This design was run with modified .lib files in place of the original ASAP7 PDK's. Gate delays, capacitances and power were changed (see the excerpt below), so these are not the results of the original ASAP7. The PDK's .lef, .gds and wire RC files are unchanged.

[config.mk]
export PLATFORM = asap7
export DESIGN_NAME = mem_arbiter
export DESIGN_NICKNAME = d
export VERILOG_FILES = /design/src/rtl/mem_arbiter.sv
export SDC_FILE = /design/constraint.sdc
export NUM_CORES = 1
export LEC_CHECK = 0
export BC_NLDM_LIB_FILES = /design/modified/asap7sc7p5t_AO_RVT_FF_nldm_211120.lib /design/modified/asap7sc7p5t_INVBUF_RVT_FF_nldm_220122.lib /design/modified/asap7sc7p5t_OA_RVT_FF_nldm_211120.lib /design/modified/asap7sc7p5t_SIMPLE_RVT_FF_nldm_211120.lib /design/modified/asap7sc7p5t_SEQ_RVT_FF_nldm_220123.lib
export BUFFER_PORTS_ARGS = -buffer_cell BUFx2_ASAP7_75t_R
export CAP_MARGIN = 10
export CORE_AREA = 1 1 24.5 24.7
export CORNER = BC
export CTS_BUF_LIST = BUFx16f_ASAP7_75t_R
export DETAILED_ROUTE_END_ITERATION = 10
export DIE_AREA = 0 0 25.5 25.7
export GPL_TIMING_DRIVEN = 0
export PLACE_DENSITY = 0.81
export SLEW_MARGIN = 20
export SYNTH_ARGS = -nofsm -noshare
export SYNTH_HDL_FRONTEND = slang
export SYNTH_SLANG_ARGS = --single-unit
[constraint.sdc]
# times in ps, capacitances in fF
create_clock -name clk -period 347 [get_ports clk]
set_input_delay 52.05 -clock clk [delete_from_list [all_inputs] [get_ports clk]]
set_output_delay 52.05 -clock clk [all_outputs]
set_load 10 [all_outputs]
[src/rtl/mem_arbiter.sv]
// Arbitrates the shared backing-memory port between icache and dcache misses.
// Round-robin on ties; sequences request, response and read timeout.
module mem_arbiter #(
    parameter int ADDR_W  = 32,
    parameter int DATA_W  = 128,
    parameter int TIMEOUT = 255
) (
    input  logic              clk,
    input  logic              reset,
    input  logic              ic_req_valid,
    input  logic [ADDR_W-1:0] ic_req_addr,
    output logic              ic_req_ready,
    output logic              ic_resp_valid,
    output logic [DATA_W-1:0] ic_resp_data,
    input  logic              dc_req_valid,
    input  logic              dc_req_rw,
    input  logic [ADDR_W-1:0] dc_req_addr,
    input  logic [DATA_W-1:0] dc_req_wdata,
    output logic              dc_req_ready,
    output logic              dc_resp_valid,
    output logic [DATA_W-1:0] dc_resp_data,
    output logic              mem_req_valid,
    input  logic              mem_req_ready,
    output logic              mem_req_rw,
    output logic [ADDR_W-1:0] mem_req_addr,
    output logic [DATA_W-1:0] mem_req_wdata,
    input  logic              mem_resp_valid,
    input  logic [DATA_W-1:0] mem_resp_data,
    output logic              stall,
    output logic              err
);

    localparam int CNT_W = (TIMEOUT < 2) ? 1 : $clog2(TIMEOUT + 1);
    localparam logic [CNT_W-1:0] CNT_LAST = CNT_W'(TIMEOUT - 1);
    localparam logic SEL_IC = 1'b0;
    localparam logic SEL_DC = 1'b1;

    typedef enum logic [1:0] {
        ST_IDLE = 2'd0,
        ST_REQ  = 2'd1,
        ST_WAIT = 2'd2
    } state_t;

    state_t            state_reg, state_next;
    logic              owner_reg, owner_next;
    logic              last_grant_reg, last_grant_next;
    logic              rw_reg, rw_next;
    logic [ADDR_W-1:0] addr_reg, addr_next;
    logic [DATA_W-1:0] wdata_reg, wdata_next;
    logic [CNT_W-1:0]  cnt_reg, cnt_next;
    logic              err_reg, err_next;
    logic              ic_resp_valid_reg, ic_resp_valid_next;
    logic              dc_resp_valid_reg, dc_resp_valid_next;
    logic [DATA_W-1:0] ic_resp_data_reg, ic_resp_data_next;
    logic [DATA_W-1:0] dc_resp_data_reg, dc_resp_data_next;

    logic              grant_ic;
    logic              grant_dc;
    logic [DATA_W-1:0] wait_data;

    // On a tie the requester that did not win last time is served.
    always_comb begin
        grant_ic = 1'b0;
        grant_dc = 1'b0;
        if (state_reg == ST_IDLE) begin
            if (ic_req_valid && dc_req_valid) begin
                grant_dc = (last_grant_reg == SEL_IC);
                grant_ic = (last_grant_reg == SEL_DC);
            end else begin
                grant_ic = ic_req_valid;
                grant_dc = dc_req_valid;
            end
        end
    end

    // A timed-out read returns an all-zero line.
    assign wait_data = mem_resp_valid ? mem_resp_data : '0;

    always_comb begin
        state_next         = state_reg;
        owner_next         = owner_reg;
        last_grant_next    = last_grant_reg;
        rw_next            = rw_reg;
        addr_next          = addr_reg;
        wdata_next         = wdata_reg;
        cnt_next           = cnt_reg;
        err_next           = err_reg;
        ic_resp_valid_next = 1'b0;
        dc_resp_valid_next = 1'b0;
        ic_resp_data_next  = ic_resp_data_reg;
        dc_resp_data_next  = dc_resp_data_reg;

        case (state_reg)
            ST_IDLE: begin
                if (grant_ic || grant_dc) begin
                    owner_next      = grant_dc ? SEL_DC : SEL_IC;
                    last_grant_next = grant_dc ? SEL_DC : SEL_IC;
                    rw_next         = grant_dc & dc_req_rw;
                    addr_next       = grant_dc ? dc_req_addr : ic_req_addr;
                    wdata_next      = grant_dc ? dc_req_wdata : '0;
                    state_next      = ST_REQ;
                end
            end
            ST_REQ: begin
                if (mem_req_ready) begin
                    if (rw_reg) begin
                        dc_resp_valid_next = 1'b1;
                        dc_resp_data_next  = '0;
                        state_next         = ST_IDLE;
                    end else begin
                        cnt_next   = '0;
                        state_next = ST_WAIT;
                    end
                end
            end
            ST_WAIT: begin
                if (mem_resp_valid || (cnt_reg == CNT_LAST)) begin
                    if (!mem_resp_valid) begin
                        err_next = 1'b1;
                    end
                    if (owner_reg == SEL_DC) begin
                        dc_resp_valid_next = 1'b1;
                        dc_resp_data_next  = wait_data;
                    end else begin
                        ic_resp_valid_next = 1'b1;
                        ic_resp_data_next  = wait_data;
                    end
                    state_next = ST_IDLE;
                end else begin
                    cnt_next = cnt_reg + 1'b1;
                end
            end
            default: state_next = ST_IDLE;
        endcase
    end

    always_ff @(posedge clk or negedge reset) begin
        if (!reset) begin
            state_reg         <= ST_IDLE;
            owner_reg         <= SEL_IC;
            last_grant_reg    <= SEL_IC;
            rw_reg            <= 1'b0;
            addr_reg          <= '0;
            wdata_reg         <= '0;
            cnt_reg           <= '0;
            err_reg           <= 1'b0;
            ic_resp_valid_reg <= 1'b0;
            dc_resp_valid_reg <= 1'b0;
            ic_resp_data_reg  <= '0;
            dc_resp_data_reg  <= '0;
        end else begin
            state_reg         <= state_next;
            owner_reg         <= owner_next;
            last_grant_reg    <= last_grant_next;
            rw_reg            <= rw_next;
            addr_reg          <= addr_next;
            wdata_reg         <= wdata_next;
            cnt_reg           <= cnt_next;
            err_reg           <= err_next;
            ic_resp_valid_reg <= ic_resp_valid_next;
            dc_resp_valid_reg <= dc_resp_valid_next;
            ic_resp_data_reg  <= ic_resp_data_next;
            dc_resp_data_reg  <= dc_resp_data_next;
        end
    end

    assign ic_req_ready  = grant_ic;
    assign dc_req_ready  = grant_dc;
    assign ic_resp_valid = ic_resp_valid_reg;
    assign ic_resp_data  = ic_resp_data_reg;
    assign dc_resp_valid = dc_resp_valid_reg;
    assign dc_resp_data  = dc_resp_data_reg;
    assign mem_req_valid = (state_reg == ST_REQ);
    assign mem_req_rw    = rw_reg;
    assign mem_req_addr  = addr_reg;
    assign mem_req_wdata = wdata_reg;
    assign err           = err_reg;
    assign stall         = (state_reg != ST_IDLE) | ic_req_valid | dc_req_valid;

endmodule

[asap7_excerpts/config.mk]
# Excerpt of asap7/config.mk
# A value set with ?= is a default, which the design's own settings replace.
export DONT_USE_CELLS          = *x1p*_ASAP7* *xp*_ASAP7*
export DONT_USE_CELLS          += SDF* ICG*
export IO_PLACER_H             ?= M4
export IO_PLACER_V             ?= M5
export PLACE_DENSITY ?= 0.60
export MIN_ROUTING_LAYER       ?= M2
export MIN_CLK_ROUTING_LAYER   ?= M4
export MAX_ROUTING_LAYER       ?= M7
[asap7_excerpts/tech.lef]
# Excerpt of asap7/lef/asap7_tech_1x_201209.lef
LAYER M1
  TYPE ROUTING ;
  DIRECTION VERTICAL ;
  PITCH 0.036 ;
  WIDTH 0.018 ;
END M1
LAYER M2
  TYPE ROUTING ;
  DIRECTION HORIZONTAL ;
  WIDTH 0.018 ;
  PITCH 0.045 0.036 ;
END M2
LAYER M3
  TYPE ROUTING ;
  DIRECTION VERTICAL ;
  PITCH 0.036 ;
  WIDTH 0.018 ;
END M3
LAYER M4
  TYPE ROUTING ;
  DIRECTION HORIZONTAL ;
  PITCH 0.048 ;
  WIDTH 0.024 ;
END M4
LAYER M5
  TYPE ROUTING ;
  DIRECTION VERTICAL ;
  PITCH 0.048 ;
  WIDTH 0.024 ;
END M5
LAYER M6
  TYPE ROUTING ;
  DIRECTION HORIZONTAL ;
  PITCH 0.064 ;
  WIDTH 0.032 ;
END M6
LAYER M7
  TYPE ROUTING ;
  DIRECTION VERTICAL ;
  PITCH 0.064 ;
  WIDTH 0.032 ;
  TYPE ROUTING ;
  DIRECTION VERTICAL ;
END M7
# Excerpt of asap7/lef/asap7sc7p5t_28_R_1x_220121a.lef
SITE asap7sc7p5t
  CLASS CORE ;
  SIZE 0.054 BY 0.270 ;
END asap7sc7p5t
[asap7_excerpts/setRC.tcl]
# Excerpt of asap7/setRC.tcl
# Resistance in kohm and capacitance in fF, per um of wire. Final timing uses extracted values instead.
set_layer_rc -layer M2 -resistance 4.62311E-02 -capacitance 1.84542E-01
set_layer_rc -layer M3 -resistance 3.63251E-02 -capacitance 1.53955E-01
set_layer_rc -layer M4 -resistance 2.03083E-02 -capacitance 1.89434E-01
set_layer_rc -layer M5 -resistance 1.93005E-02 -capacitance 1.71593E-01
set_layer_rc -layer M6 -resistance 1.18619E-02 -capacitance 1.76146E-01
set_layer_rc -layer M7 -resistance 1.25311E-02 -capacitance 1.47030E-01
set_wire_rc -signal -resistance 3.23151E-02 -capacitance 1.73323E-01
set_wire_rc -clock -resistance 5.13971E-02 -capacitance 1.44549E-01
[asap7_excerpts/modified/cells.lib]
/* modified .lib (not the original values) */
/* An excerpt, not the whole library; the values are the modified ones that the flow read. It holds,
   for a selection of cell families, the type with the most total area after synthesis. Some cells
   of the worst setup path after synthesis are included. Delay tables are given for some arcs of
   that path, cut to the rows and columns near its slews and loads. Of an arc's conditions, only
   those that set its delay on the path are kept. Further tables are examples, with their first few
   index points only. All files have the units and conditions of the first. Other cells, attributes
   and tables are omitted. */
/* /design/modified/asap7sc7p5t_AO_RVT_FF_nldm_211120.lib (modified) */
library (asap7sc7p5t_AO_RVT_FF_nldm_211120) {
  delay_model : table_lookup;
  capacitive_load_unit (1,ff);
  leakage_power_unit : "1pW";
  time_unit : "1ps";
  voltage_unit : "1V";
  nom_voltage : 0.77;
  lu_table_template (delay_template_7x7_x1) {
    variable_1 : input_net_transition;
    variable_2 : total_output_net_capacitance;
  }
  power_lut_template (power_template_7x7_x1) {
    variable_1 : input_transition_time;
    variable_2 : total_output_net_capacitance;
  }
  cell (AO22x1_ASAP7_75t_R) {
    area : 0.13122;
    leakage_power () {
      value : 77.6278;
    }
    pin (Y) {
      direction : output;
      function : "(A1 * A2) + (B1 * B2)";
      timing () {
        related_pin : "A1";
        timing_sense : positive_unate;
        timing_type : combinational;
        cell_rise (delay_template_7x7_x1) {
          index_1 ("5, 10, 20");
          index_2 ("0.72, 1.44");
          values ( \
            "11.3677, 13.1855", \
            "12.0721, 13.8875", \
            "13.4029, 15.2269" \
          );
        }
      }
      internal_power () {
        related_pin : "B2";
        when : "(!A1 * !A2 * B1)";
        rise_power (power_template_7x7_x1) {
          index_1 ("5, 10, 20");
          index_2 ("0.72, 1.44, 2.88");
          values ( \
            "0.107351, 0.111741, 0.116503", \
            "0.103709, 0.107842, 0.112662", \
            "0.100482, 0.103246, 0.107166" \
          );
        }
      }
    }
    pin (A1) {
      direction : input;
      capacitance : 0.469087;
    }
    pin (A2) {
      direction : input;
      capacitance : 0.509735;
    }
    pin (B1) {
      direction : input;
      capacitance : 0.496619;
    }
    pin (B2) {
      direction : input;
      capacitance : 0.526726;
    }
  }
}
/* /design/modified/asap7sc7p5t_INVBUF_RVT_FF_nldm_220122.lib (modified) */
library (asap7sc7p5t_INVBUF_RVT_FF_nldm_211120) {
  lu_table_template (delay_template_7x7_x1) {
    variable_1 : input_net_transition;
    variable_2 : total_output_net_capacitance;
  }
  power_lut_template (power_template_7x7_x1) {
    variable_1 : input_transition_time;
    variable_2 : total_output_net_capacitance;
  }
  cell (BUFx2_ASAP7_75t_R) {
    area : 0.0729;
    leakage_power () {
      value : 97.416;
    }
    pin (Y) {
      direction : output;
      function : "A";
    }
    pin (A) {
      direction : input;
      capacitance : 0.663598;
    }
  }
  cell (BUFx3_ASAP7_75t_R) {
    area : 0.08748;
    pin (Y) {
      direction : output;
      function : "A";
      timing () {
        related_pin : "A";
        timing_sense : positive_unate;
        timing_type : combinational;
        cell_rise (delay_template_7x7_x1) {
          index_1 ("10, 20, 40");
          index_2 ("2.88, 5.76, 11.52, 23.04");
          values ( \
            "11.3788, 13.6016, 17.6881, 25.6067", \
            "13.4712, 15.7037, 19.757, 27.6783", \
            "16.2689, 18.5266, 22.651, 30.5372" \
          );
        }
      }
    }
    pin (A) {
      direction : input;
      capacitance : 0.79754;
    }
  }
  cell (INVx1_ASAP7_75t_R) {
    area : 0.04374;
    leakage_power () {
      value : 28.3761;
    }
    pin (Y) {
      direction : output;
      function : "!A";
      internal_power () {
        related_pin : "A";
        rise_power (power_template_7x7_x1) {
          index_1 ("5, 10, 20");
          index_2 ("0.72, 1.44");
          values ( \
            "0.132697, 0.136666", \
            "0.127764, 0.130153", \
            "0.129487, 0.130421" \
          );
        }
      }
    }
    pin (A) {
      direction : input;
      capacitance : 0.711065;
    }
  }
  cell (INVx2_ASAP7_75t_R) {
    area : 0.05832;
    pin (Y) {
      direction : output;
      function : "!A";
      timing () {
        related_pin : "A";
        timing_sense : negative_unate;
        timing_type : combinational;
        cell_rise (delay_template_7x7_x1) {
          index_1 ("10, 20, 40");
          index_2 ("5.76, 11.52");
          values ( \
            "13.3168, 21.561", \
            "17.106, 25.3464", \
            "22.8529, 32.7709" \
          );
        }
      }
    }
    pin (A) {
      direction : input;
      capacitance : 1.37327;
    }
  }
}
/* /design/modified/asap7sc7p5t_OA_RVT_FF_nldm_211120.lib (modified) */
library (asap7sc7p5t_OA_RVT_FF_nldm_211120) {
  lu_table_template (delay_template_7x7_x1) {
    variable_1 : input_net_transition;
    variable_2 : total_output_net_capacitance;
  }
  cell (OA31x2_ASAP7_75t_R) {
    area : 0.2187;
    leakage_power () {
      value : 145.311;
    }
    pin (Y) {
      direction : output;
      function : "(A1 * B1) + (A2 * B1) + (A3 * B1)";
    }
    pin (A1) {
      direction : input;
      capacitance : 0.879173;
    }
    pin (A2) {
      direction : input;
      capacitance : 0.883049;
    }
    pin (A3) {
      direction : input;
      capacitance : 1.04282;
    }
    pin (B1) {
      direction : input;
      capacitance : 0.500548;
    }
  }
  cell (OAI21x1_ASAP7_75t_R) {
    area : 0.11664;
    pin (Y) {
      direction : output;
      function : "(!A1 * !A2) + (!B)";
      timing () {
        related_pin : "B";
        timing_sense : negative_unate;
        timing_type : combinational;
        when : "(!A1 * A2)";
        cell_fall (delay_template_7x7_x1) {
          index_1 ("5, 10");
          index_2 ("2.88, 5.76");
          values ( \
            "13.9407, 21.3987", \
            "15.7411, 23.2498" \
          );
        }
      }
    }
    pin (A1) {
      direction : input;
      capacitance : 1.11529;
    }
    pin (A2) {
      direction : input;
      capacitance : 0.971028;
    }
    pin (B) {
      direction : input;
      capacitance : 1.241;
    }
  }
}
/* /design/modified/asap7sc7p5t_SIMPLE_RVT_FF_nldm_211120.lib (modified) */
library (asap7sc7p5t_SIMPLE_RVT_FF_nldm_250407) {
  lu_table_template (delay_template_7x7) {
    variable_1 : input_net_transition;
    variable_2 : total_output_net_capacitance;
  }
  cell (AND3x1_ASAP7_75t_R) {
    area : 0.08748;
    pin (Y) {
      direction : output;
      function : "(A * B * C)";
      timing () {
        related_pin : "A";
        timing_sense : positive_unate;
        timing_type : combinational;
        cell_rise (delay_template_7x7) {
          index_1 ("40, 80");
          index_2 ("0.72, 1.44, 2.88");
          values ( \
            "16.7471, 18.6415, 21.9333", \
            "20.2279, 22.1419, 25.3989" \
          );
        }
      }
    }
    pin (A) {
      direction : input;
      capacitance : 0.705588;
    }
    pin (B) {
      direction : input;
      capacitance : 0.661443;
    }
    pin (C) {
      direction : input;
      capacitance : 0.69705;
    }
  }
  cell (AND4x1_ASAP7_75t_R) {
    area : 0.10206;
    cell_leakage_power : 61.4575;
    leakage_power () {
      value : 61.4575;
    }
    pin (Y) {
      direction : output;
      function : "(A * B * C * D)";
    }
    pin (A) {
      direction : input;
      capacitance : 0.710197;
    }
    pin (B) {
      direction : input;
      capacitance : 0.662968;
    }
    pin (C) {
      direction : input;
      capacitance : 0.66108;
    }
    pin (D) {
      direction : input;
      capacitance : 0.68046;
    }
  }
  cell (NAND2x1_ASAP7_75t_R) {
    area : 0.08748;
    cell_leakage_power : 64.9903;
    leakage_power () {
      value : 64.9903;
    }
    pin (Y) {
      direction : output;
      function : "(!A) + (!B)";
      timing () {
        related_pin : "A";
        timing_sense : negative_unate;
        timing_type : combinational;
        cell_rise (delay_template_7x7) {
          index_1 ("5, 10, 20");
          index_2 ("0.72, 1.44");
          values ( \
            "8.37534, 10.5378", \
            "10.1455, 12.3209", \
            "13.2778, 15.8662" \
          );
        }
      }
    }
    pin (A) {
      direction : input;
      capacitance : 0.884764;
    }
    pin (B) {
      direction : input;
      capacitance : 0.886051;
    }
  }
  cell (NOR2x1_ASAP7_75t_R) {
    area : 0.08748;
    cell_leakage_power : 28.8999;
    leakage_power () {
      value : 28.8999;
    }
    pin (Y) {
      direction : output;
      function : "(!A * !B)";
      timing () {
        related_pin : "A";
        timing_sense : negative_unate;
        timing_type : combinational;
        cell_rise (delay_template_7x7) {
          index_1 ("5, 10");
          index_2 ("0.72, 1.44");
          values ( \
            "6.86443, 8.7756", \
            "8.09743, 10.0696" \
          );
        }
      }
    }
    pin (A) {
      direction : input;
      capacitance : 0.99139;
    }
    pin (B) {
      direction : input;
      capacitance : 1.00481;
    }
  }
  cell (OR3x1_ASAP7_75t_R) {
    area : 0.08748;
    cell_leakage_power : 53.877;
    leakage_power () {
      value : 53.877;
    }
    pin (Y) {
      direction : output;
      function : "(A) + (B) + (C)";
      timing () {
        related_pin : "A";
        timing_sense : positive_unate;
        timing_type : combinational;
        cell_rise (delay_template_7x7) {
          index_1 ("5, 10");
          index_2 ("0.72, 1.44, 2.88");
          values ( \
            "7.38929, 8.92891, 11.8147", \
            "8.43023, 9.9718, 12.8631" \
          );
        }
      }
    }
    pin (A) {
      direction : input;
      capacitance : 0.817119;
    }
    pin (B) {
      direction : input;
      capacitance : 0.766484;
    }
    pin (C) {
      direction : input;
      capacitance : 0.807835;
    }
  }
  cell (TIEHIx1_ASAP7_75t_R) {
    area : 0.04374;
    cell_leakage_power : 0.622689;
    leakage_power () {
      value : 0.622689;
    }
    pin (H) {
      direction : output;
      function : "1";
    }
  }
}
/* /design/modified/asap7sc7p5t_SEQ_RVT_FF_nldm_220123.lib (modified) */
library (asap7sc7p5t_SEQ_RVT_FF_nldm_220123) {
  lu_table_template (delay_template_7x7) {
    variable_1 : input_net_transition;
    variable_2 : total_output_net_capacitance;
  }
  power_lut_template (passive_power_template_7x1) {
    variable_1 : input_transition_time;
  }
  cell (DFFASRHQNx1_ASAP7_75t_R) {
    area : 0.37908;
    leakage_power () {
      value : 114.403;
    }
    pin (QN) {
      direction : output;
      function : "IQN";
      timing () {
        related_pin : "CLK";
        timing_sense : non_unate;
        timing_type : rising_edge;
        cell_rise (delay_template_7x7) {
          index_1 ("5, 10, 20");
          index_2 ("2.88, 5.76, 11.52");
          values ( \
            "48.6207, 58.7826, 76.0687", \
            "50.2251, 60.3849, 77.7099", \
            "53.0682, 63.2311, 80.5496" \
          );
        }
      }
    }
    pin (CLK) {
      direction : input;
      capacitance : 0.488057;
      internal_power () {
        when : "(!D * !RESETN * !SETN * !QN)";
        rise_power (passive_power_template_7x1) {
          index_1 ("5, 10");
          values ( \
            "0.39471, 0.388999" \
          );
        }
      }
    }
    pin (D) {
      direction : input;
      capacitance : 0.604726;
    }
    pin (RESETN) {
      direction : input;
      capacitance : 0.778822;
    }
    pin (SETN) {
      direction : input;
      capacitance : 1.12953;
    }
    ff (IQN,IQNN) {
      clear : "!SETN";
      clocked_on : "CLK";
      next_state : "!D";
      preset : "!RESETN";
    }
  }
}
(results with the modified .lib)
# Yosys cells after proc, flatten, opt, wreduce, memory -nomap -nowiden
# Index checks and enable logic that the tools add are counted.
# op_classes
n_eq_ne	10
n_addsub	1
n_shift	0
n_div	0
n_lt_le_gt_ge	0
reduce_logical	12
bitwise	5
multipliers	0
mux	30
# op_table
cell	n
$mux 128	6
$pmux 128 s2	1
$mux 32	1
$mux 8	3
$pmux 8 s2	1
$mux 1	12
$reduce_and 3->1	3
$add 8x1->8 const B	1
$eq 8x8->1 const B	1
$mux 2	4
$ne 2x2->1 const B	4
$ne 2x1->1 const B	3
$pmux 2 s3	1
$reduce_and 5->1	1
$reduce_and 4->1	1
$reduce_bool 2->1	2
$eq 2x1->1 const B	1
$eq 2x2->1 const B	1
$logic_not 2->1	1
$logic_or 1x1->1	2
$not 1->1	2
$or 1x1->1	2
$pmux 1 s2	1
$reduce_and 2->1	1
other kinds (2)	2
# word_totals
in_bits	327
ramBits	0
out_inout_bits	424
latch_bits	0
mem_bits_ro	0
word_cells	69
n_memories	0
register_bits	431

# Depth between registers and ports, before layout
# depth
ltp_word	6
depth_mapped	7

# Worst setup path after synthesis
# Ideal clock, no wire load.
# synth_path
path_kind	reg-to-output
startpoint	register state_reg[1]
endpoint	output port dc_req_ready
arrival_ps	155.1
path_slack_ps	139.8
stages_incl_launch_ff	6
cell_sequence	DFFASRHQNx1 -> AND3x1 -> OAI21x1 -> INVx2 -> BUFx3 -> BUFx3
# synth_via
elab_chain_cells	2
# synth_lines
item	line_no	text
start: declaration	44	state_t state_reg, state_next;
start signal: assignment	152	state_reg <= state_next;
$logic_not 2->1	65	if (state_reg == ST_IDLE) begin
$mux 1	65	
end: declaration	19	output logic dc_req_ready,
# Every way passes these cells.

# Worst setup path after layout
# Same ends and word-level chain as after synthesis.

# Use of the excerpt's cells after synthesis
# synth_cells_by_type
cell	n	total_area_um2
DFFASRHQNx1	431	163.383
INVx1	441	19.289
AO22x1	129	16.927
AND4x1	134	13.676
BUFx2	125	9.112
OA31x2	32	6.998
NAND2x1	34	2.974
OR3x1	8	0.700
AND3x1	6	0.525
BUFx3	6	0.525
NOR2x1	4	0.350
OAI21x1	1	0.117
INVx2	1	0.058
TIEHIx1	1	0.044
other types (12)	362	36.844
all cells	1715	271.523

# Cell delays on the worst setup path before layout
# Ideal clock, no wire load.
# synth_path_start
path_kind	reg-to-output
launch_clock_arrival_ps	0.0
# synth_arcs
cell	pins	edge_in_out	in_slew_ps	load_fF	arc_delay_ps
DFFASRHQNx1	CLK to QN	rise to rise	0.0	5.25	55.4
AND3x1	A to Y	rise to rise	43.0	1.24	18.4
OAI21x1	B to Y	rise to fall	9.3	4.61	20.0
INVx2	A to Y	fall to rise	35.4	6.79	23.2
BUFx3	A to Y	rise to rise	29.9	6.52	17.6
BUFx3	A to Y	rise to rise	12.8	14.74	20.5
# synth_path_end
arrival_ps	155.1
required_ps	295.0
path_slack_ps	139.8

(results with the modified .lib)
==> flow_summary_export.csv <==
group,metric,value,unit
critical_path,arrival,249,ps
place,gp_congestion,0.6559,
die,die-area,655.4,sq um
clock_tree,post_cts_resized,0,
place,post-place-cells,3072,
clock_tree,cts_sinks,431,
grt,grt_max_degree,135,
critical_path,cp_num_buf_inv,4,
routing,wl_per_cell,2.667,um
timing,rsz0062_at_grt,"false",
clock_tree,numCtsBuffers,20,
synthesis,synth.cell_area,271.5,sq um
synthesis,synth_seq_cells,431,
routing,drt-total-wl,8293,um
die,initial_core_util,49.32,%
synthesis,postSynth.asyncResetShare,100.0,%
clock_tree,post-cts-setup-buffers,0,
routing,detail-route-antenna-nets,0,
critical_path,path_cells,"AND3x1 > OAI21x1 > INVx2 > BUFx3 > BUFx3 > BUFx2",
synthesis,netlist_instances,1715,
clock_tree,clk_latency,48,ps
synthesis,synth_seq_area_share,60.17,%
layout,area_delta_synth_final,32.53,%
timing,final-hold-violation-count,0,
clock_tree,cts_root_buffer,"BUFx16f",
die,die_h,25.70,um
critical_path,endpoint_kind,"primary output",
synthesis,yosys_warnings,1,
layout,final_cell_area,359.8,sq um
clock_tree,clk_pin_slew,11,ps
die,die_x,25.50,um
hold_path,hold_class,"input port to async pin",
critical_path,crit_fanout,10,
die,rows,87,
synthesis,yosys.cell_types.count,26,
routing,num_vias,22480,
timing,min_period,300.9,ps
timing,final.setup.worst_slack,46.14,ps
die,placeableCoreArea,550.5,sq um
timing,finalMaxSlewViolations,0,
critical_path,worst_setup_path_start_kind,"flip-flop",
critical_path,critical_path_class,"flip-flop to primary output",
synthesis,synth_top_cell_by_area,"DFFASRHQNx1",
synthesis,yosys-top-cells-area,"DFFASRHQNx1 (60%), INVx1 (7.1%), AO22x1 (6.2%)",
critical_path,critPathLaunch,"state_reg[1]",
layout,nNetsFinal,3249,
synthesis,yosys-top-cells-count,"INVx1 (441), DFFASRHQNx1 (431), AO21x1 (136)",
layout,final_util,65.37,%
power_and_ir_drop,vdd.ir_drop.worst,0.008486,V
power_and_ir_drop,pwr_density_cell,32110,nW/um^2
timing,fin_tns_setup,0,ps
timing,fin_worst_skew,5.775,ps
critical_path,crit_family,"buffers and inverters",
critical_path,r2r_start,"state_reg[1]",
grt,grt_usage,14.66,%
layout,layout-drive-gt1-share,35.23,%
die,ioPinCount,751,
place,place_ws,94.63,ps
timing,slew_headroom,4.808,%
clock_tree,ctsHoldBuffers,0,
layout,antennaDiodeCount,0,
clock_tree,tritoncts,"built",
critical_path,crit_slowest_cell,"DFFASRHQNx1",
timing,worstMarginPinSlew,304.6,ps
timing,fmax,3.324,GHz
clock_tree,h-tree-depth,1,
place,dpl.hpwl,6662,um
status,status,"finished clean",
critical_path,cpMostUsedCell,"BUFx3",
power_and_ir_drop,leakagePower,141.3,nW
layout,final-instance-count-excl-fill,3109,
timing,post-route-period-util,86.70,%
synthesis,synth_ff_type,"DFFASRHQNx1",
critical_path,worst-endpoint-required,295,ps
timing,fin_hold_ws,3.267,ps
job,cap_violations,0,
synthesis,synth_top_area_share,60.17,%
power_and_ir_drop,report.power.total,11.56,mW
place,placed_area,351.3,sq um
routing,drt_iter0_markers,581,
routing,routed_via_density,7.229,
grt,overflow,0,
timing,setup-violations-final,0,
clock_tree,cts_max_path_buffers,3,
synthesis,synth_area_per_cell,0.1583,sq um
place,io_buffers,750,
critical_path,critical-path-max-stage-delay,62,ps
routing,drc_errors,0,
grt,grt_pass1_wl,12050,um
synthesis,yosysMostFrequentCell,"INVx1",
grt,first_global_vias,20660,
routing,first_pass_iters,4,
==> report_power, final <==
part / internal, mW / switching, mW / leakage, nW
clock network: 0.672 / 0.638 / 8.42
logic: 1.85 / 4.68 / 105
registers: 3.39 / 0.312 / 28.3
==> final timing paths <==
check                                     to  slack, ps  cells past startpoint
max reg2reg                mem_req_wdata[59]        127                      6
min in group clk            mem_req_wdata[7]          7                      2
min reg2reg                 dc_resp_data[36]         45                      2
max                             dc_req_ready         46                      6
min                         ic_resp_data[52]          3                      1
max in group asynchronous  mem_req_wdata[98]         91                      4
==> placed cells by master (no fill, tap or decap), drive strengths merged <==
cell,count
BUF,920
INV,455
DFFASRHQN,431
TIEHI,431
AO21,136
AND4,134
AO32,129
AO22,129
AND2,69
NAND2,34
OA31,32
OR3,8
AND3,6
AOI211,4
NOR2,4
OR4,3
OA211,3
OR5,2
OA22,2
OAI21,1
AOI21,1
AO221,1
==> cells by family after synthesis <==
group	Yosys count	synth area share (%)
buffers and inverters	585	11.31
AOI/OAI and AO/OA	438	19.37
and+or+nand+nor	260	9.134
DFF	431	60.17
other	1	0.01611
==> worst register-to-register path: stages (launching register included) <==
cell         delay [ps]
DFFASRHQNx1          62
AND3x1               20
OAI21x1              25
INVx2                33
BUFx2                25
BUFx2                24
AO22x1               15
==> layer usage <==
metal,GRT usage [%],vias to the layer above,routed length [um]
M5,5.579,14,543
M4,9.312,452,1762
M7,0,-,1
M1,-,7715,-
M3,27.78,2498,3703
M2,30.23,11800,2264
M6,0.3166,2,20
==> area by class of cell <==
class	instances	area, sq um
Clock buffer	22	7.057
Sequential cell	431	163.4
Tap cell	174	5.074
Timing Repair Buffer	755	56.61
Buffer	143	11.36
Clock inverter	13	0.7727
Multi-Input combinational cell	698	77.39
Fill cell	2571	190.7
Tie cell	431	18.85
Inverter	442	19.35
Power figures use the tool's default switching activity.
